This design was run with a modified .lib file in place of the original IHP SG13G2 PDK's. Gate delays, capacitances and power were changed (see the excerpt below), so these are not the results of the original IHP SG13G2. The PDK's .lef, .gds and wire RC files are unchanged.

$ cat src/rtl/generation_step_sequencer.sv
// Step sequencer between the generation clock divider and the life-update engine.
// Turns divider ticks or a debounced single-step press into a req/done handshake.
module generation_step_sequencer #(
    parameter int unsigned GEN_W      = 16,
    parameter int unsigned DEB_CYCLES = 500000,
    parameter int unsigned TIMEOUT    = 1048576
) (
    input  logic             cin,
    input  logic             rst,
    input  logic             tick_in,
    input  logic             run_bttn,
    input  logic             step_bttn,
    input  logic             step_done,
    output logic             step_req,
    output logic             running,
    output logic             busy,
    output logic [GEN_W-1:0] gen_count,
    output logic             overrun,
    output logic             timeout_err
);

    localparam int unsigned DW = $clog2(DEB_CYCLES + 1);
    localparam int unsigned TW = $clog2(TIMEOUT + 1);
    localparam logic [DW-1:0] DEB_LAST = DW'(DEB_CYCLES - 1);
    localparam logic [DW-1:0] DEB_FULL = DW'(DEB_CYCLES);
    localparam logic [TW-1:0] TMO_LOAD = TW'(TIMEOUT - 1);

    typedef enum logic {
        IDLE,
        WAIT
    } state_t;

    state_t          state;
    logic [1:0]      bttn_raw;
    logic [1:0]      sync1;
    logic [1:0]      sync2;
    logic [1:0]      press;
    logic [DW-1:0]   deb_cnt [2];
    logic            tick_q;
    logic            tick_rise;
    logic            run_press;
    logic            step_press;
    logic            trigger;
    logic            pending;
    logic [TW-1:0]   tmo_cnt;

    // Bit 0 is the run button, bit 1 the single-step button.
    assign bttn_raw = {step_bttn, run_bttn};

    always_ff @(posedge cin) begin
        if (rst) begin
            sync1 <= '0;
            sync2 <= '0;
            for (int unsigned i = 0; i < 2; i++) begin
                deb_cnt[i] <= '0;
            end
        end else begin
            sync1 <= bttn_raw;
            sync2 <= sync1;
            // Counter saturates at DEB_CYCLES so a held button fires only once.
            for (int unsigned i = 0; i < 2; i++) begin
                if (!sync2[i]) begin
                    deb_cnt[i] <= '0;
                end else if (deb_cnt[i] != DEB_FULL) begin
                    deb_cnt[i] <= deb_cnt[i] + DW'(1);
                end
            end
        end
    end

    always_comb begin
        press = '0;
        for (int unsigned i = 0; i < 2; i++) begin
            press[i] = sync2[i] && (deb_cnt[i] == DEB_LAST);
        end
    end

    assign run_press  = press[0];
    assign step_press = press[1];
    assign tick_rise  = tick_in & ~tick_q;
    assign trigger    = (running & tick_rise) | (~running & step_press);

    always_ff @(posedge cin) begin
        if (rst) begin
            state       <= IDLE;
            step_req    <= 1'b0;
            running     <= 1'b0;
            busy        <= 1'b0;
            gen_count   <= '0;
            overrun     <= 1'b0;
            timeout_err <= 1'b0;
            pending     <= 1'b0;
            tmo_cnt     <= '0;
            tick_q      <= 1'b0;
        end else begin
            tick_q <= tick_in;
            if (run_press) begin
                running <= ~running;
            end

            case (state)
                IDLE: begin
                    if (trigger || pending) begin
                        step_req <= 1'b1;
                        busy     <= 1'b1;
                        pending  <= 1'b0;
                        tmo_cnt  <= TMO_LOAD;
                        state    <= WAIT;
                    end
                end
                WAIT: begin
                    if (trigger) begin
                        if (!pending) begin
                            pending <= 1'b1;
                        end else begin
                            overrun <= 1'b1;
                        end
                    end
                    if (step_done) begin
                        step_req  <= 1'b0;
                        busy      <= 1'b0;
                        gen_count <= gen_count + GEN_W'(1);
                        state     <= IDLE;
                    end else if (tmo_cnt == '0) begin
                        step_req    <= 1'b0;
                        busy        <= 1'b0;
                        timeout_err <= 1'b1;
                        pending     <= 1'b0;
                        state       <= IDLE;
                    end else begin
                        tmo_cnt <= tmo_cnt - TW'(1);
                    end
                end
                default: state <= IDLE;
            endcase

            // A pause discards any queued step; this overrides the WAIT-state set above.
            if (run_press && running) begin
                pending <= 1'b0;
            end
        end
    end

endmodule
$ cat config.mk
export PLATFORM = ihp-sg13g2
export DESIGN_NAME = generation_step_sequencer
export DESIGN_NICKNAME = d
export VERILOG_FILES = /design/src/rtl/generation_step_sequencer.sv
export SDC_FILE = /design/constraint.sdc
export NUM_CORES = 1
export LEC_CHECK = 0
export BUFFER_PORTS_ARGS = -buffer_cell sg13g2_buf_4
export CAP_MARGIN = 20
export CORE_MARGIN = 20
export CORE_UTILIZATION = 60
export DETAILED_ROUTE_END_ITERATION = 6
export LIB_FILES = /design/modified/sg13g2_stdcell_typ_1p20V_25C.lib
export PLACE_DENSITY_LB_ADDON = 0.12
export RECOVER_POWER = 25
export SYNTH_ARGS = -nofsm -noshare
export SYNTH_HDL_FRONTEND = slang
export SYNTH_SLANG_ARGS = --single-unit
$ cat constraint.sdc
create_clock -name cin -period 1.5 [get_ports cin]
set_input_delay 0.15 -clock cin [delete_from_list [all_inputs] [get_ports cin]]
set_output_delay 0.15 -clock cin [all_outputs]
set_load 0.005 [all_outputs]
$ cat ihp-sg13g2_excerpts/config.mk
# Some lines of ihp-sg13g2/config.mk
# A value set with ?= is a default, which the design's own settings replace.
export DONT_USE_CELLS += \
sg13g2_lgcp_1 \
sg13g2_sighold \
sg13g2_slgcp_1 \
sg13g2_dfrbp_2
export IO_PLACER_V ?= Metal2
export IO_PLACER_H ?= Metal3
export CORE_MARGIN ?= 17.5
export PLACE_DENSITY ?= 0.65
export MIN_ROUTING_LAYER    ?= Metal2
export MAX_ROUTING_LAYER    ?= Metal5
$ cat ihp-sg13g2_excerpts/tech.lef
# Some lines of ihp-sg13g2/lef/sg13g2_tech.lef
LAYER Metal1
  TYPE ROUTING ;
  DIRECTION HORIZONTAL ;
  PITCH 0.42 ;
  WIDTH 0.16 ;
END Metal1
LAYER Metal2
  TYPE ROUTING ;
  DIRECTION VERTICAL ;
  PITCH 0.48 ;
  WIDTH 0.20 ;
END Metal2
LAYER Metal3
  TYPE ROUTING ;
  DIRECTION HORIZONTAL ;
  PITCH 0.42 ;
  WIDTH 0.20 ;
END Metal3
LAYER Metal4
  TYPE ROUTING ;
  DIRECTION VERTICAL ;
  PITCH 0.48 ;
  WIDTH 0.20 ;
END Metal4
LAYER Metal5
  TYPE ROUTING ;
  DIRECTION HORIZONTAL ;
  PITCH 0.42 ;
  WIDTH 0.20 ;
END Metal5
# Some lines of ihp-sg13g2/lef/sg13g2_stdcell.lef
SITE CoreSite
  CLASS CORE ;
  SIZE 0.48 BY 3.78 ;
END CoreSite
$ cat ihp-sg13g2_excerpts/setRC.tcl
# Some lines of ihp-sg13g2/setRC.tcl
# kohm/um and pF/um, for estimates until the routed wires are extracted.
set_layer_rc -layer Metal2 -resistance 2.53519E-03 -capacitance 1.69121E-04
set_layer_rc -layer Metal3 -resistance 1.54329E-03 -capacitance 1.82832E-04
set_layer_rc -layer Metal4 -resistance 6.31424E-04 -capacitance 1.66454E-04
set_layer_rc -layer Metal5 -resistance 6.84051E-04 -capacitance 8.57431E-05
set_wire_rc -signal -resistance 2.07259E-03 -capacitance 1.73072E-04
set_wire_rc -clock -resistance 2.48603E-03 -capacitance 1.44812E-04
$ cat ihp-sg13g2_excerpts/modified/cells.lib
/* modified .lib (not the original values) */
/* Excerpt of the modified library that the flow read. Cells: for some kinds of gate, the type with
   the most total area after synthesis of the first run. It also covers part of the worst setup path
   after layout of the first run. Some of that path's arcs have their delay table, with only the
   index points near the path's slews and loads. Of an arc's conditions, only those that set its
   delay on the path are kept. The other tables are samples, cut to their first index points. Other
   cells, attributes and tables are omitted. */
/* /design/modified/sg13g2_stdcell_typ_1p20V_25C.lib (modified) */
library (sg13g2_stdcell_typ_1p20V_25C) {
  delay_model : table_lookup;
  capacitive_load_unit (1,pf);
  leakage_power_unit : "1pW";
  time_unit : "1ns";
  voltage_unit : "1V";
  input_threshold_pct_fall : 50;
  input_threshold_pct_rise : 50;
  nom_voltage : 1.2;
  output_threshold_pct_fall : 50;
  output_threshold_pct_rise : 50;
  slew_lower_threshold_pct_fall : 20;
  slew_lower_threshold_pct_rise : 20;
  slew_upper_threshold_pct_fall : 80;
  slew_upper_threshold_pct_rise : 80;
  power_lut_template (POWER_7x7ds1) {
    variable_1 : input_transition_time;
    variable_2 : total_output_net_capacitance;
  }
  lu_table_template (TIMING_DELAY_7x7ds1) {
    variable_1 : input_net_transition;
    variable_2 : total_output_net_capacitance;
  }
  power_lut_template (passive_POWER_7x1ds1) {
    variable_1 : input_transition_time;
  }
  cell (sg13g2_a21oi_1) {
    area : 9.072;
    cell_leakage_power : 264.442;
    pin (Y) {
      direction : "output";
      function : "!((A1*A2)+B1)";
    }
    pin (A1) {
      direction : "input";
      capacitance : 0.00316462;
    }
    pin (A2) {
      direction : "input";
      capacitance : 0.00320196;
    }
    pin (B1) {
      direction : "input";
      capacitance : 0.0030222;
    }
  }
  cell (sg13g2_a221oi_1) {
    area : 14.5152;
    pin (Y) {
      direction : "output";
      function : "!((A1*A2)+(B1*B2)+C1)";
      timing () {
        related_pin : "A1";
        timing_sense : negative_unate;
        timing_type : combinational;
        when : "(A2 * B1 * !B2 * !C1)";
        cell_rise (TIMING_DELAY_7x7ds1) {
          index_1 ("0.174, 0.3294, 0.6408");
          index_2 ("0.001, 0.0234");
          values ( \
            "0.123849, 0.288602", \
            "0.146447, 0.321562", \
            "0.175484, 0.376956" \
          );
        }
      }
    }
    pin (A1) {
      direction : "input";
      capacitance : 0.00311488;
    }
    pin (A2) {
      direction : "input";
      capacitance : 0.00315259;
    }
    pin (B1) {
      direction : "input";
      capacitance : 0.00307076;
    }
    pin (B2) {
      direction : "input";
      capacitance : 0.00317162;
    }
    pin (C1) {
      direction : "input";
      capacitance : 0.0029987;
    }
  }
  cell (sg13g2_and4_1) {
    area : 14.5152;
    cell_leakage_power : 314.452;
    pin (X) {
      direction : "output";
      function : "(A*B*C*D)";
      timing () {
        related_pin : "A";
        timing_sense : positive_unate;
        timing_type : combinational;
        cell_rise (TIMING_DELAY_7x7ds1) {
          index_1 ("0.0186, 0.0966");
          index_2 ("0.001, 0.0234");
          values ( \
            "0.11037, 0.19075", \
            "0.139544, 0.220591" \
          );
        }
      }
    }
    pin (A) {
      direction : "input";
      capacitance : 0.00334138;
    }
    pin (B) {
      direction : "input";
      capacitance : 0.00351906;
    }
    pin (C) {
      direction : "input";
      capacitance : 0.00351258;
    }
    pin (D) {
      direction : "input";
      capacitance : 0.0035238;
    }
  }
  cell (sg13g2_buf_1) {
    area : 7.2576;
    cell_leakage_power : 234.975;
    pin (X) {
      direction : "output";
      function : "A";
      timing () {
        related_pin : "A";
        timing_sense : positive_unate;
        timing_type : combinational;
        cell_rise (TIMING_DELAY_7x7ds1) {
          index_1 ("0.0186, 0.0966, 0.174");
          index_2 ("0.0234, 0.039");
          values ( \
            "0.0991709, 0.136646", \
            "0.128336, 0.165872", \
            "0.14687, 0.184335" \
          );
        }
      }
    }
    pin (A) {
      direction : "input";
      capacitance : 0.00221812;
    }
  }
  cell (sg13g2_dfrbpq_1) {
    area : 48.9888;
    cell_leakage_power : 1107.82;
    pin (Q) {
      direction : "output";
      function : "IQ";
      timing () {
        related_pin : "CLK";
        timing_sense : non_unate;
        timing_type : rising_edge;
        cell_fall (TIMING_DELAY_7x7ds1) {
          index_1 ("0.0186, 0.0966");
          index_2 ("0.001, 0.0234, 0.039, 0.0648");
          values ( \
            "0.0879424, 0.119197, 0.138927, 0.17149", \
            "0.10938, 0.140706, 0.160514, 0.19306" \
          );
        }
      }
    }
    pin (CLK) {
      direction : "input";
      capacitance : 0.00304665;
      internal_power () {
        rise_power (passive_POWER_7x1ds1) {
          index_1 ("0.0186, 0.0966, 0.174");
          values ( \
            "0.0180063, 0.0173766, 0.0174196" \
          );
        }
      }
    }
    pin (D) {
      direction : "input";
      capacitance : 0.00156158;
    }
    pin (RESET_B) {
      direction : "input";
      capacitance : 0.00559533;
    }
    ff (IQ,IQN) {
      clear : "RESET_B'";
      clocked_on : "CLK";
      next_state : "D";
    }
  }
  cell (sg13g2_inv_1) {
    area : 5.4432;
    cell_leakage_power : 95.7649;
    pin (Y) {
      direction : "output";
      function : "!(A)";
      timing () {
        related_pin : "A";
        timing_sense : negative_unate;
        timing_type : combinational;
        cell_rise (TIMING_DELAY_7x7ds1) {
          index_1 ("0.0186, 0.0966");
          index_2 ("0.001, 0.0234, 0.039");
          values ( \
            "0.0125445, 0.0517871, 0.0781636", \
            "0.0242984, 0.0777012, 0.105129" \
          );
        }
      }
    }
    pin (A) {
      direction : "input";
      capacitance : 0.00389973;
    }
  }
  cell (sg13g2_mux2_1) {
    area : 18.144;
    cell_leakage_power : 317.777;
    pin (X) {
      direction : "output";
      function : "(!S*A0)+(S*A1)";
      timing () {
        related_pin : "A0";
        timing_sense : positive_unate;
        timing_type : combinational;
        cell_rise (TIMING_DELAY_7x7ds1) {
          index_1 ("0.0186, 0.0966, 0.174");
          index_2 ("0.001, 0.0234, 0.039");
          values ( \
            "0.0482127, 0.0913093, 0.118398", \
            "0.0698852, 0.113185, 0.140333", \
            "0.0846331, 0.128478, 0.155713" \
          );
        }
      }
    }
    pin (A0) {
      direction : "input";
      capacitance : 0.00269713;
    }
    pin (A1) {
      direction : "input";
      capacitance : 0.00279807;
    }
    pin (S) {
      direction : "input";
      capacitance : 0.0048988;
    }
  }
  cell (sg13g2_nand2_1) {
    area : 7.2576;
    cell_leakage_power : 198.239;
    pin (Y) {
      direction : "output";
      function : "!(A*B)";
    }
    pin (A) {
      direction : "input";
      capacitance : 0.00360741;
    }
    pin (B) {
      direction : "input";
      capacitance : 0.00372265;
    }
  }
  cell (sg13g2_nand4_1) {
    area : 10.8864;
    pin (Y) {
      direction : "output";
      function : "!(A*B*C*D)";
      timing () {
        related_pin : "C";
        timing_sense : negative_unate;
        timing_type : combinational;
        cell_fall (TIMING_DELAY_7x7ds1) {
          index_1 ("0.0966, 0.174, 0.3294");
          index_2 ("0.001, 0.0234, 0.039");
          values ( \
            "0.100646, 0.275618, 0.393625", \
            "0.117852, 0.300643, 0.419316", \
            "0.143268, 0.345591, 0.468054" \
          );
        }
      }
    }
    pin (A) {
      direction : "input";
      capacitance : 0.00358879;
    }
    pin (B) {
      direction : "input";
      capacitance : 0.00376292;
    }
    pin (C) {
      direction : "input";
      capacitance : 0.00378634;
    }
    pin (D) {
      direction : "input";
      capacitance : 0.00374917;
    }
  }
  cell (sg13g2_nor2_1) {
    area : 7.2576;
    cell_leakage_power : 198.187;
    pin (Y) {
      direction : "output";
      function : "!(A+B)";
      internal_power () {
        related_pin : "B";
        rise_power (POWER_7x7ds1) {
          index_1 ("0.0186, 0.0966, 0.174");
          index_2 ("0.001, 0.0234");
          values ( \
            "0.0027482, 0.00326222", \
            "0.00264557, 0.00295059", \
            "0.00283515, 0.00292338" \
          );
        }
      }
    }
    pin (A) {
      direction : "input";
      capacitance : 0.00343597;
    }
    pin (B) {
      direction : "input";
      capacitance : 0.00329854;
    }
  }
  cell (sg13g2_nor2b_2) {
    area : 12.7008;
    pin (Y) {
      direction : "output";
      function : "!(A+!B_N)";
      timing () {
        related_pin : "B_N";
        timing_sense : positive_unate;
        timing_type : combinational;
        cell_rise (TIMING_DELAY_7x7ds1) {
          index_1 ("0.0186, 0.0966, 0.174");
          index_2 ("0.001, 0.0468, 0.078");
          values ( \
            "0.0542045, 0.147648, 0.209608", \
            "0.080443, 0.173968, 0.236125", \
            "0.0978627, 0.191935, 0.254068" \
          );
        }
      }
    }
    pin (A) {
      direction : "input";
      capacitance : 0.00640896;
    }
    pin (B_N) {
      direction : "input";
      capacitance : 0.00302893;
    }
  }
  cell (sg13g2_o21ai_1) {
    area : 9.072;
    cell_leakage_power : 206.423;
    pin (Y) {
      direction : "output";
      function : "!((A1+A2)*B1)";
      timing () {
        related_pin : "A1";
        timing_sense : negative_unate;
        timing_type : combinational;
        cell_rise (TIMING_DELAY_7x7ds1) {
          index_1 ("0.0186, 0.0966, 0.174");
          index_2 ("0.001, 0.0234, 0.039");
          values ( \
            "0.0394365, 0.13194, 0.195281", \
            "0.0562555, 0.151059, 0.214566", \
            "0.0671916, 0.167421, 0.231161" \
          );
        }
      }
    }
    pin (A1) {
      direction : "input";
      capacitance : 0.00492246;
    }
    pin (A2) {
      direction : "input";
      capacitance : 0.00487728;
    }
    pin (B1) {
      direction : "input";
      capacitance : 0.00468606;
    }
  }
  cell (sg13g2_or2_1) {
    area : 9.072;
    cell_leakage_power : 214.854;
    pin (X) {
      direction : "output";
      function : "(A+B)";
    }
    pin (A) {
      direction : "input";
      capacitance : 0.00357969;
    }
    pin (B) {
      direction : "input";
      capacitance : 0.00333082;
    }
  }
  cell (sg13g2_or3_1) {
    area : 12.7008;
    pin (X) {
      direction : "output";
      function : "(A+B+C)";
      timing () {
        related_pin : "A";
        timing_sense : positive_unate;
        timing_type : combinational;
        cell_fall (TIMING_DELAY_7x7ds1) {
          index_1 ("0.0186, 0.0966, 0.174");
          index_2 ("0.001, 0.0234");
          values ( \
            "0.128976, 0.201672", \
            "0.155174, 0.22802", \
            "0.173462, 0.247456" \
          );
        }
      }
    }
    pin (A) {
      direction : "input";
      capacitance : 0.00376163;
    }
    pin (B) {
      direction : "input";
      capacitance : 0.00366506;
    }
    pin (C) {
      direction : "input";
      capacitance : 0.00348447;
    }
  }
  cell (sg13g2_tiehi) {
    area : 7.2576;
    cell_leakage_power : 147.488;
    pin (L_HI) {
      direction : "output";
      function : "1";
    }
  }
  cell (sg13g2_xor2_1) {
    area : 14.5152;
    cell_leakage_power : 304.948;
    pin (X) {
      direction : "output";
      function : "(A^B)";
      timing () {
        related_pin : "A";
        timing_sense : non_unate;
        timing_type : combinational;
        cell_rise (TIMING_DELAY_7x7ds1) {
          index_1 ("0.0186, 0.0966, 0.174");
          index_2 ("0.001, 0.0234");
          values ( \
            "0.0399338, 0.129654", \
            "0.0593909, 0.152162", \
            "0.071298, 0.171108" \
          );
        }
      }
      internal_power () {
        related_pin : "B";
        rise_power (POWER_7x7ds1) {
          index_1 ("0.0186, 0.0966, 0.174");
          index_2 ("0.001, 0.0234, 0.039");
          values ( \
            "0.011726, 0.0110351, 0.0106779", \
            "0.0105761, 0.0104845, 0.0102537", \
            "0.0103192, 0.0103542, 0.0101848" \
          );
        }
      }
    }
    pin (A) {
      direction : "input";
      capacitance : 0.00580272;
    }
    pin (B) {
      direction : "input";
      capacitance : 0.00518697;
    }
  }
}
Results with the modified .lib:
# Cells and area after synthesis of the first run, for the excerpt's cell types
# cell_type n area_um2
set synth_cells_by_type {}
lappend synth_cells_by_type {dfrbpq_1 86 4213.0}
lappend synth_cells_by_type {nor2_1 84 609.6}
lappend synth_cells_by_type {xor2_1 31 450.0}
lappend synth_cells_by_type {mux2_1 10 181.4}
lappend synth_cells_by_type {nand2_1 25 181.4}
lappend synth_cells_by_type {nand4_1 16 174.2}
lappend synth_cells_by_type {and4_1 11 159.7}
lappend synth_cells_by_type {nor2b_2 10 127.0}
lappend synth_cells_by_type {buf_1 14 101.6}
lappend synth_cells_by_type {o21ai_1 11 99.8}
lappend synth_cells_by_type {a21oi_1 10 90.7}
lappend synth_cells_by_type {inv_1 13 70.8}
lappend synth_cells_by_type {or2_1 6 54.4}
lappend synth_cells_by_type {or3_1 4 50.8}
lappend synth_cells_by_type {a221oi_1 3 43.5}
lappend synth_cells_by_type {tiehi 1 7.3}
lappend synth_cells_by_type {{other types (18)} 129 1437.0}
lappend synth_cells_by_type {{all cells} 464 8052.3}

# Cell delays on the worst setup path of the routed design of the first run
# With extracted wires. A load is pins plus wire; the timer also models wire resistance, so a delay can differ from the table's value at that load.
dict set report layout_path_start {
  path_type {register to register}
  launch_clk_at_ns 0.2765
}
# cell_type arc edge_in_out input_wire_delay_ns in_slew_ns fanout output_load_pF arc_delay_ns
set layout_path_arcs {}
lappend layout_path_arcs {dfrbpq_1 {CLK to Q} {rise to fall} 0.0000 0.0300 7 0.0338 0.1354}
lappend layout_path_arcs {or3_1 {A to X} {fall to fall} 0.0002 0.0621 2 0.0112 0.1768}
lappend layout_path_arcs {nor4_2 {C to Y} {fall to rise} 0.0000 0.0561 7 0.0378 0.2236}
lappend layout_path_arcs {nand4_1 {C to Y} {rise to fall} 0.0008 0.2499 2 0.0134 0.2364}
lappend layout_path_arcs {a221oi_1 {A1 to Y} {fall to rise} 0.0001 0.1925 2 0.0090 0.1859}
lappend layout_path_arcs {buf_1 {A to X} {rise to rise} 0.0002 0.1408 6 0.0304 0.1554}
lappend layout_path_arcs {nor2b_2 {B_N to Y} {rise to rise} 0.0002 0.1120 1 0.0048 0.0916}
lappend layout_path_arcs {nor3_1 {B to Y} {rise to fall} 0.0000 0.0288 1 0.0042 0.0265}
dict set report layout_capture {
  t_arrival_ns 1.5097
  t_required_ns 1.7093
  slack_ns 0.1996
}

Results with the modified .lib:
==> impl_metrics.env, run 1 <==
export IMPL_firstDrtPassIters=4
export IMPL_nets=599
export IMPL_synthCells=464
export IMPL_drv_slew=0
export IMPL_worstHoldPathType="in2reg"
export IMPL_setup_tns_ns=0
export IMPL_overflow=0
export IMPL_finalSetupViolCount=0
export IMPL_die_w_um=156
export IMPL_path_clk_slew_ns=0.03
export IMPL_rows=29
export IMPL_root_buffer="buf_4"
export IMPL_drcViolationCount=0
export IMPL_fillers=546
export IMPL_startpoint="tmo_cnt[2]"
export IMPL_htree_levels=4
export IMPL_drv_fanout=1
export IMPL_ys_ff_latch=86
export IMPL_clk_path_buf_depth=2
export IMPL_final_cell_mix="dfrbpq_1, tiehi, nor2_1, xor2_1, nor3_1"
export IMPL_core_area_mm2=0.0127
export IMPL_violations="fanout limit"
export IMPL_ys_types=34
export IMPL_rr_startpoint="tmo_cnt[2]"
export IMPL_min_from="step_done"
export IMPL_cp_cell_sequence="or3_1 -> nor4_2 -> nand4_1 -> a221oi_1 -> buf_1 -> nor2b_2 -> nor3_1"
export IMPL_antenna_found_initial=0
export IMPL_die_h_um=156
export IMPL_final_hold_viol_count=0
export IMPL_areaGrowthSynthToFinish_pct=18.2
export IMPL_grt_use_total_pct=7.01
export IMPL_setup_slack_ns=0.200
export IMPL_grt_pass1_wl_um=19800
export IMPL_power_density_mw_per_mm2=781
export IMPL_internal_power_mw=6.77
export IMPL_insertion_delay_ns=0.28
export IMPL_pwr_share_clk_pct=30.5
export IMPL_fmax_mhz=769
export IMPL_synth_area_mm2=0.00805
export IMPL_ir_drop_mv=12.3
export IMPL_postPlaceCellArea_mm2=0.00893
export IMPL_die_area_mm2=0.0243
export IMPL_power_leakage_nw=592
export IMPL_cpMaxStageDelayCell="nand4_1"
export IMPL_grt_max_degree=17
export IMPL_io_pins=27
export IMPL_num_antenna_cells=0
export IMPL_fin_worst_skew_ns=0.00285
export IMPL_wl_um=11800
export IMPL_holdWs_ns=0.0689
export IMPL_first_iter_violations=199
export IMPL_drive_gt1_share_pct=7.82
export IMPL_yosysWarnings=1
export IMPL_via_count=3285
export IMPL_ys_seq_area_share_pct=52.3
export IMPL_p_sw_uw=663
export IMPL_cp_max_fo=7
export IMPL_worst_path_buf_inv=1
export IMPL_cts_tree="built"
export IMPL_critPathTopFamily="simple AND/OR/NAND/NOR gates"
export IMPL_path_class="reg2reg"
export IMPL_avgRoutedWirePerCell_um=19.7
export IMPL_worstSetupEndpointType="flop"
export IMPL_switching_share_pct=8.92
export IMPL_maxCapViolCount=0
export IMPL_syn_avg_cell_area_um2=17.4
export IMPL_cts_resized=0
export IMPL_portBuffers=26
export IMPL_crit_required_ns=1.71
export IMPL_taps=0
export IMPL_maxSlewHeadroom_pct=87.8
export IMPL_rsz0062_at_grt="false"
export IMPL_arrival_ns=1.51
export IMPL_start_util_pct=63.5
export IMPL_gp_congestion=0.496
export IMPL_fin_crit_ns=1.30
export IMPL_clock_sinks=86
export IMPL_grt_pass1_vias=3388
export IMPL_vias_per_cell=5.47
export IMPL_max_stage_delay_ns=0.24
export IMPL_critPathLaunchType="flop"
export IMPL_ant_nets=0
export IMPL_place_ws_ns=0.0875
export IMPL_run_status="finished, violations left"
export IMPL_post_route_period_util_pct=86.7
export IMPL_cts_buffers_inserted=17
export IMPL_seqPwrFrac_pct=68.3
export IMPL_dpl_hpwl_um=8970
export IMPL_tightest_slew_ns=0.306
export IMPL_pwr_share_comb_pct=1.1
export IMPL_fin_area_mm2=0.00952
[state kept, by name, summed over array words and instances, names as in the netlist]
signal / flops
state: 1
sync2: 2
timeout_err: 1
sync1: 2
busy: 1
deb_cnt: 38
tick_q: 1
tmo_cnt: 21
running: 1
overrun: 1
gen_count: 16
pending: 1
[cell families after synthesis]
logic type      synth area share [%]
flops                           52.3
other cells                   0.0901
compound gates                  3.20
buf+inv                         4.15
mux                             2.25
xor+xnor                        9.73
simple gates                    28.3
[tightest hold or removal path: stages]
cell	delay, ns
buf_4	0.06
nand2_1	0.04
xor2_1	0.05
nor2_1	0.02
[worst paths after layout]
| kind | endpoint | slack, ns | cells after the start |
|---|---|---|---|
| setup / recovery | tmo_cnt[7] | 0.20 | 7 |
| hold / removal | gen_count[0] | 0.07 | 4 |
| setup reg to reg | tmo_cnt[7] | 0.20 | 7 |
| hold reg to reg | sync2[0] | 0.15 | 1 |
[synthesized netlist by cell type (all sizes together)]
| library cell | n | area (um2) |
|---|---|---|
| or2 | 6 | 54.4 |
| buf | 25 | 263 |
| dfrbpq | 86 | 4210 |
| nor4 | 12 | 142 |
| xor2 | 31 | 450 |
| a22oi | 1 | 10.8 |
| a21oi | 10 | 90.7 |
| nand2b | 3 | 27.2 |
| a221oi | 3 | 43.5 |
| nand4 | 16 | 174 |
| nand3b | 6 | 76.2 |
| and3 | 3 | 38.1 |
| o21ai | 11 | 99.8 |
| or3 | 4 | 50.8 |
| and2 | 12 | 109 |
| mux2 | 10 | 181 |
| nor2b | 21 | 227 |
| nor3 | 30 | 279 |
| inv | 13 | 70.8 |
| nand3 | 15 | 136 |
| xnor2 | 23 | 334 |
| tiehi | 1 | 7.26 |
| and4 | 11 | 160 |
| a21o | 1 | 12.7 |
| nand2 | 25 | 181 |
| nor2 | 85 | 621 |
[area by class of cell]
cell class / count / area [um2] / area share [%]
Tie cell: 86 / 624 / 6.56
Multi-Input combinational cell: 339 / 3500 / 36.8
Sequential cell: 86 / 4210 / 44.3
Timing Repair Buffer: 50 / 573 / 6.02
Clock buffer: 27 / 537 / 5.64
Inverter: 13 / 70.8 / 0.744
[routing by layer]
layer / vias to the layer above / routed length, um / track usage [%]
Metal1: 1808 / - / -
Metal2: 1413 / 6660 / 18.2
Metal3: 64 / 4910 / 10.6
Metal4: 0 / 281 / 0.228
Metal5: - / 0 / 0
[power by group through the flow]
stage | logic (mW) | registers [mW] | clock network [mW]
after floorplan | 0.0561 | 5.12 | 0
after global placement | 0.0721 | 5.12 | 0
after detailed placement | 0.0732 | 5.12 | 0
after CTS | 0.0831 | 5.07 | 2.31
after global routing | 0.0956 | 5.07 | 2.40
final | 0.0853 | 5.08 | 2.27
[per-stage QoR]
stage	utilization (%)	instances	total power, mW
floorplan	-	549	5.18
global placement	70.4	569	5.19
detailed placement	70.4	569	5.20
CTS	75.2	600	7.46
global route	75.0	601	7.56
finish	75.0	601	7.43
[repair_timing]
action / in CTS / in global routing
endpoints found under the hold margin: 5 / 0
hold buffers: 4 / 0
setup buffers: 0 / 1
setup endpoints to repair: 0 / 10
(Power assumes the default switching activity.)
==> run 2: changes to the inputs <==
--- a/config.mk
+++ b/config.mk
@@ -7,8 +7,10 @@
 export LEC_CHECK = 0
 export BUFFER_PORTS_ARGS = -buffer_cell sg13g2_buf_4
 export CAP_MARGIN = 20
+export CELL_PAD_IN_SITES_DETAIL_PLACEMENT = 0
+export CELL_PAD_IN_SITES_GLOBAL_PLACEMENT = 1
 export CORE_MARGIN = 20
-export CORE_UTILIZATION = 60
+export CORE_UTILIZATION = 49
 export DETAILED_ROUTE_END_ITERATION = 6
 export LIB_FILES = /design/modified/sg13g2_stdcell_typ_1p20V_25C.lib
 export PLACE_DENSITY_LB_ADDON = 0.12
Results with the modified .lib:
==> run 2 against run 1 <==
  * Wire length increased by 1.6%
  * Core utilization decreased by 15 points
  * Largest cell class unchanged
  * Die area is 16% higher
  * Sequential cell count stayed put
  * The flow still finishes with violations (fanout limit)
  * Worst hold slack improved by 0.0049 ns
==> impl_metrics.env, run 2 (synthesized netlist as in run 1, its figures left out) <==
export IMPL_via_count=3217
export IMPL_rrSetupSlack_ns=0.16
export IMPL_metal3_length_um=5300
export IMPL_setup_slack_ns=0.165
export IMPL_pwr_share_clk_pct=30.7
export IMPL_core_area_mm2=0.0159
export IMPL_switching_share_pct=9.18
export IMPL_post_route_period_util_pct=89.0
export IMPL_run_status="finished, violations left"
export IMPL_final_hold_viol_count=0
export IMPL_wl_um=12000
export IMPL_power_density_mw_per_mm2=784
export IMPL_maxSlewHeadroom_pct=88.1
export IMPL_min_to="gen_count[0]"
export IMPL_root_buffer="buf_4"
export IMPL_min_from="step_done"
export IMPL_firstDrtPassIters=4
export IMPL_largest_reg_flops=38
export IMPL_grt_max_degree=17
export IMPL_fin_crit_ns=1.34
export IMPL_insertion_delay_ns=0.28
export IMPL_rows=33
export IMPL_ir_drop_mv=11.8
export IMPL_start_util_pct=50.6
export IMPL_rsz0062_at_grt="false"
export IMPL_cts_tree="built"
export IMPL_vias_per_cell=5.34
export IMPL_maxCapViolCount=0
export IMPL_clock_sinks=86
export IMPL_drv_fanout=1
export IMPL_internal_power_mw=6.77
export IMPL_drv_slew=0
export IMPL_worstReg2RegEnd="tmo_cnt[15]"
export IMPL_fin_worst_skew_ns=0.00450
export IMPL_pwr_share_comb_pct=1.1
export IMPL_cpMaxStageDelayCell="and4_1"
export IMPL_wl_metal4_um=206
export IMPL_worstHoldPathType="in2reg"
export IMPL_finalSetupViolCount=0
export IMPL_largestRegisters="deb_cnt: 38 flops, tmo_cnt: 21 flops, gen_count: 16 flops"
export IMPL_ant_nets=0
export IMPL_holdWs_ns=0.0738
export IMPL_path_class="reg2reg"
export IMPL_power_leakage_nw=1070
export IMPL_crit_required_ns=1.71
export IMPL_die_w_um=168
export IMPL_worstSetupEndpointType="flop"
export IMPL_tightest_slew_ns=0.298
export IMPL_wirelength_metal2_um=6530
export IMPL_drcViolationCount=0
export IMPL_final_cell_mix="dfrbpq_1, tiehi, nor2_1, xor2_1, nor3_1"
export IMPL_cts_buffers_inserted=17
export IMPL_gp_congestion=0.494
export IMPL_max_stage_delay_ns=0.25
export IMPL_portBuffers=26
export IMPL_violations="fanout limit"
export IMPL_rr_startpoint="tmo_cnt[12]"
export IMPL_nets=600
export IMPL_num_antenna_cells=0
export IMPL_first_iter_violations=92
export IMPL_regMostFlops="deb_cnt"
export IMPL_avgRoutedWirePerCell_um=20.0
export IMPL_cp_max_fo=8
export IMPL_critPathLaunchType="flop"
export IMPL_arrival_ns=1.54
export IMPL_dpl_hpwl_um=9140
export IMPL_worst_path_buf_inv=1
export IMPL_grt_pass1_vias=3356
export IMPL_drive_gt1_share_pct=7.64
export IMPL_antenna_found_initial=0
export IMPL_p_sw_uw=684
export IMPL_hold_path_depth=4
export IMPL_cp_cell_sequence="nor4_1 -> and4_1 -> nand4_1 -> a221oi_1 -> buf_1 -> nor2b_2 -> nor3_1"
export IMPL_final_util_pct=59.7
export IMPL_grt_pass1_wl_um=19700
export IMPL_seqPwrFrac_pct=68.1
export IMPL_grt_use_total_pct=5.96
export IMPL_fmax_mhz=749
export IMPL_die_area_mm2=0.0283
export IMPL_place_ws_ns=0.136
export IMPL_fillers=868
export IMPL_clk_path_buf_depth=2
export IMPL_die_h_um=168
export IMPL_io_pins=27
export IMPL_htree_levels=4
export IMPL_cts_resized=0
export IMPL_taps=0
export IMPL_worst_r2r_cell_count=7
export IMPL_critPathTopFamily="simple AND/OR/NAND/NOR gates"
export IMPL_areaGrowthSynthToFinish_pct=18.1
export IMPL_setup_tns_ns=0
export IMPL_path_clk_slew_ns=0.03
export IMPL_overflow=0
[run 2: power by group through the flow]
stage | clock [mW] | sequential, mW | combinational, mW
final | 2.29 | 5.07 | 0.0852
after global routing | 2.43 | 5.07 | 0.0955
after CTS | 2.34 | 5.07 | 0.0838
after detailed placement | 0 | 5.12 | 0.0739
after global placement | 0 | 5.12 | 0.0738
after floorplan | 0 | 5.12 | 0.0561
[run 2: cell type report]
| class | count | area (um2) | share of cell area, % |
|---|---|---|---|
| flip-flops and latches | 86 | 4210 | 44.3 |
| inverters | 13 | 70.8 | 0.744 |
| tie cells | 86 | 624 | 6.56 |
| multi-input cells | 339 | 3500 | 36.8 |
| repair buffers | 51 | 566 | 5.95 |
| clock buffers | 27 | 537 | 5.65 |
[run 2: stage by stage]
stage	power, mW	instances	area (um2)
6_report	7.45	602	9510
5_1_grt	7.59	602	9510
4_1_cts	7.49	602	9540
3_5_place_dp	5.20	571	8940
3_3_place_gp	5.20	571	8940
2_1_floorplan	5.18	549	8670
[run 2: how the worst max path moves through the flow]
| stage | from | endpoint | slack [ns] | cells after the start |
|---|---|---|---|---|
| floorplan | tmo_cnt[2] | tmo_cnt[6] | 0.37 | 8 |
| global placement | tmo_cnt[12] | tmo_cnt[12] | 0.25 | 7 |
| detailed placement | tmo_cnt[12] | tmo_cnt[15] | 0.14 | 7 |
| CTS | tmo_cnt[12] | tmo_cnt[15] | 0.13 | 7 |
| global route | tmo_cnt[13] | tmo_cnt[15] | 0.03 | 7 |
| finish | tmo_cnt[12] | tmo_cnt[15] | 0.16 | 7 |
[run 2: metal layers]
layer	share of wire, %	track usage [%]
Metal2	54	14.9
Metal4	1.7	0
Metal5	0	0
Metal3	44	9.57
[run 2: repair_timing]
action | 4_1_cts | 5_1_grt
setup buffers | 0 | 0
hold endpoints to repair | 6 | 0
hold buffers | 4 | 0
[run 2: worst register-to-register path: stages, from the launching register on]
cell and delay (ns):
dfrbpq_1 0.13, nor4_1 0.20, and4_1 0.25, nand4_1 0.16, a221oi_1 0.21, buf_1 0.19, nor2b_2 0.10, nor3_1 0.03
==> run 3: changes to the inputs <==
--- a/config.mk
+++ b/config.mk
@@ -9,8 +9,9 @@
 export CAP_MARGIN = 20
 export CELL_PAD_IN_SITES_DETAIL_PLACEMENT = 0
 export CELL_PAD_IN_SITES_GLOBAL_PLACEMENT = 1
+export CORE_ASPECT_RATIO = 0.9
 export CORE_MARGIN = 20
-export CORE_UTILIZATION = 49
+export CORE_UTILIZATION = 30
 export DETAILED_ROUTE_END_ITERATION = 6
 export LIB_FILES = /design/modified/sg13g2_stdcell_typ_1p20V_25C.lib
 export PLACE_DENSITY_LB_ADDON = 0.12
Results with the modified .lib:
==> run 3 against run 2 <==
  * The flow still finishes with violations (fanout limit)
  * Die area rose by 47%
  * Clock skew rose by 0.0050 ns
  * Sequential cell count did not move
  * Largest cell class unchanged
  * Highest routed layer unchanged
==> impl_metrics.env, run 3 (synthesized netlist as in run 1, its figures left out) <==
export IMPL_run_status="finished, violations left"
export IMPL_violations="fanout limit"
export IMPL_crit_required_ns=1.68
export IMPL_drv_slew=0
export IMPL_fin_area_mm2=0.00991
export IMPL_antenna_found_initial=0
export IMPL_insertion_delay_ns=0.25
export IMPL_drive_gt1_share_pct=8.26
export IMPL_path_class="reg2reg"
export IMPL_final_cell_mix="dfrbpq_1, tiehi, nor2_1, xor2_1, nor3_1"
export IMPL_post_route_period_util_pct=87.1
export IMPL_power_density_mw_per_mm2=895
export IMPL_taps=0
export IMPL_ant_nets=0
export IMPL_clock_sinks=86
export IMPL_worstSetupEndpointType="flop"
export IMPL_power_leakage_nw=2620
export IMPL_arrival_ns=1.49
export IMPL_critPathTopFamily="simple AND/OR/NAND/NOR gates"
export IMPL_grt_use_total_pct=4.35
export IMPL_cts_tree="built"
export IMPL_total_power_mw=8.87
export IMPL_first_iter_violations=100
export IMPL_fmax_mhz=765
export IMPL_setup_slack_ns=0.193
export IMPL_htree_levels=4
export IMPL_tightest_slew_ns=0.286
export IMPL_cp_cell_sequence="nor4_1 -> and4_1 -> nand4_1 -> a221oi_1 -> buf_1 -> nor2b_2 -> nor3_1"
export IMPL_vias_per_cell=5.31
export IMPL_grt_max_degree=17
export IMPL_cp_max_fo=6
export IMPL_dpl_hpwl_um=9620
export IMPL_regMostFlops="deb_cnt"
export IMPL_overflow=0
export IMPL_grt_pass1_wl_um=20700
export IMPL_root_buffer="buf_8"
export IMPL_largest_reg_flops=38
export IMPL_die_h_um=195
export IMPL_cts_buffers_inserted=17
export IMPL_areaGrowthSynthToFinish_pct=23.1
export IMPL_nets=603
export IMPL_cpMaxStageDelayCell="and4_1"
export IMPL_cts_resized=0
export IMPL_avgRoutedWirePerCell_um=21.1
export IMPL_rows=40
export IMPL_largestRegisters="deb_cnt: 38 flops, tmo_cnt: 21 flops, gen_count: 16 flops"
export IMPL_drcViolationCount=0
export IMPL_grt_pass1_vias=3414
export IMPL_fillers=1666
export IMPL_place_ws_ns=0.173
export IMPL_drv_fanout=1
export IMPL_fin_worst_skew_ns=0.00947
export IMPL_maxSlewHeadroom_pct=88.6
export IMPL_firstDrtPassIters=4
export IMPL_holdWs_ns=0.0967
export IMPL_via_count=3214
export IMPL_setup_tns_ns=0
export IMPL_die_w_um=213
export IMPL_fin_crit_ns=1.31
export IMPL_gp_congestion=0.484
export IMPL_finalSetupViolCount=0
export IMPL_wl_um=12700
export IMPL_clk_path_buf_depth=2
export IMPL_critPathLaunchType="flop"
export IMPL_die_area_mm2=0.0416
export IMPL_start_util_pct=30.9
export IMPL_worstHoldPathType="in2reg"
export IMPL_portBuffers=26
export IMPL_postPlaceCellArea_mm2=0.00898
export IMPL_stdcell_count=605
export IMPL_path_clk_slew_ns=0.02
export IMPL_final_util_pct=38.0
export IMPL_num_antenna_cells=0
export IMPL_core_area_mm2=0.0261
export IMPL_dp_cells=575
export IMPL_io_pins=27
export IMPL_maxCapViolCount=0
export IMPL_max_stage_delay_ns=0.24
export IMPL_final_hold_viol_count=0
export IMPL_worst_path_buf_inv=1
export IMPL_ir_drop_mv=9.72
export IMPL_rsz0062_at_grt="false"
[run 3: repair_timing]
item / 4_1_cts / 5_1_grt
endpoints found under the hold margin: 3 / 0
setup buffers: 0 / 0
hold buffers: 3 / 0
setup endpoints to repair: 0 / 0
[run 3: per-layer routing]
layer   routed length, um  track usage [%]  up-vias
Metal5                  0                0        -
Metal4                117           0.0636        0
Metal3               6170             7.95       19
Metal2               6450             9.51     1376
Metal1                  -                -     1819
[run 3: final timing paths]
check	start	slack, ns	cells after the start	endpoint
max	tmo_cnt[12]	0.19	7	tmo_cnt[7]
min	rst	0.1	2	gen_count[2]
max reg2reg	tmo_cnt[12]	0.19	7	tmo_cnt[7]
min reg2reg	sync1[1]	0.15	1	sync2[1]
[run 3: power by group]
group          internal [mW]  switching (mW)
Sequential              5.08         0.00292
Combinational         0.0294          0.0524
Clock                   2.92           0.783
Total                   8.03           0.838
[run 3: area by class of cell]
| type | instances | area, um2 | area share [%] |
|---|---|---|---|
| flip-flops and latches | 86 | 4210 | 42.5 |
| multi-input cells | 339 | 3500 | 35.3 |
| clock buffers | 27 | 894 | 9.02 |
| tie cells | 86 | 624 | 6.30 |
| repair buffers | 54 | 611 | 6.17 |
| inverters | 13 | 70.8 | 0.714 |
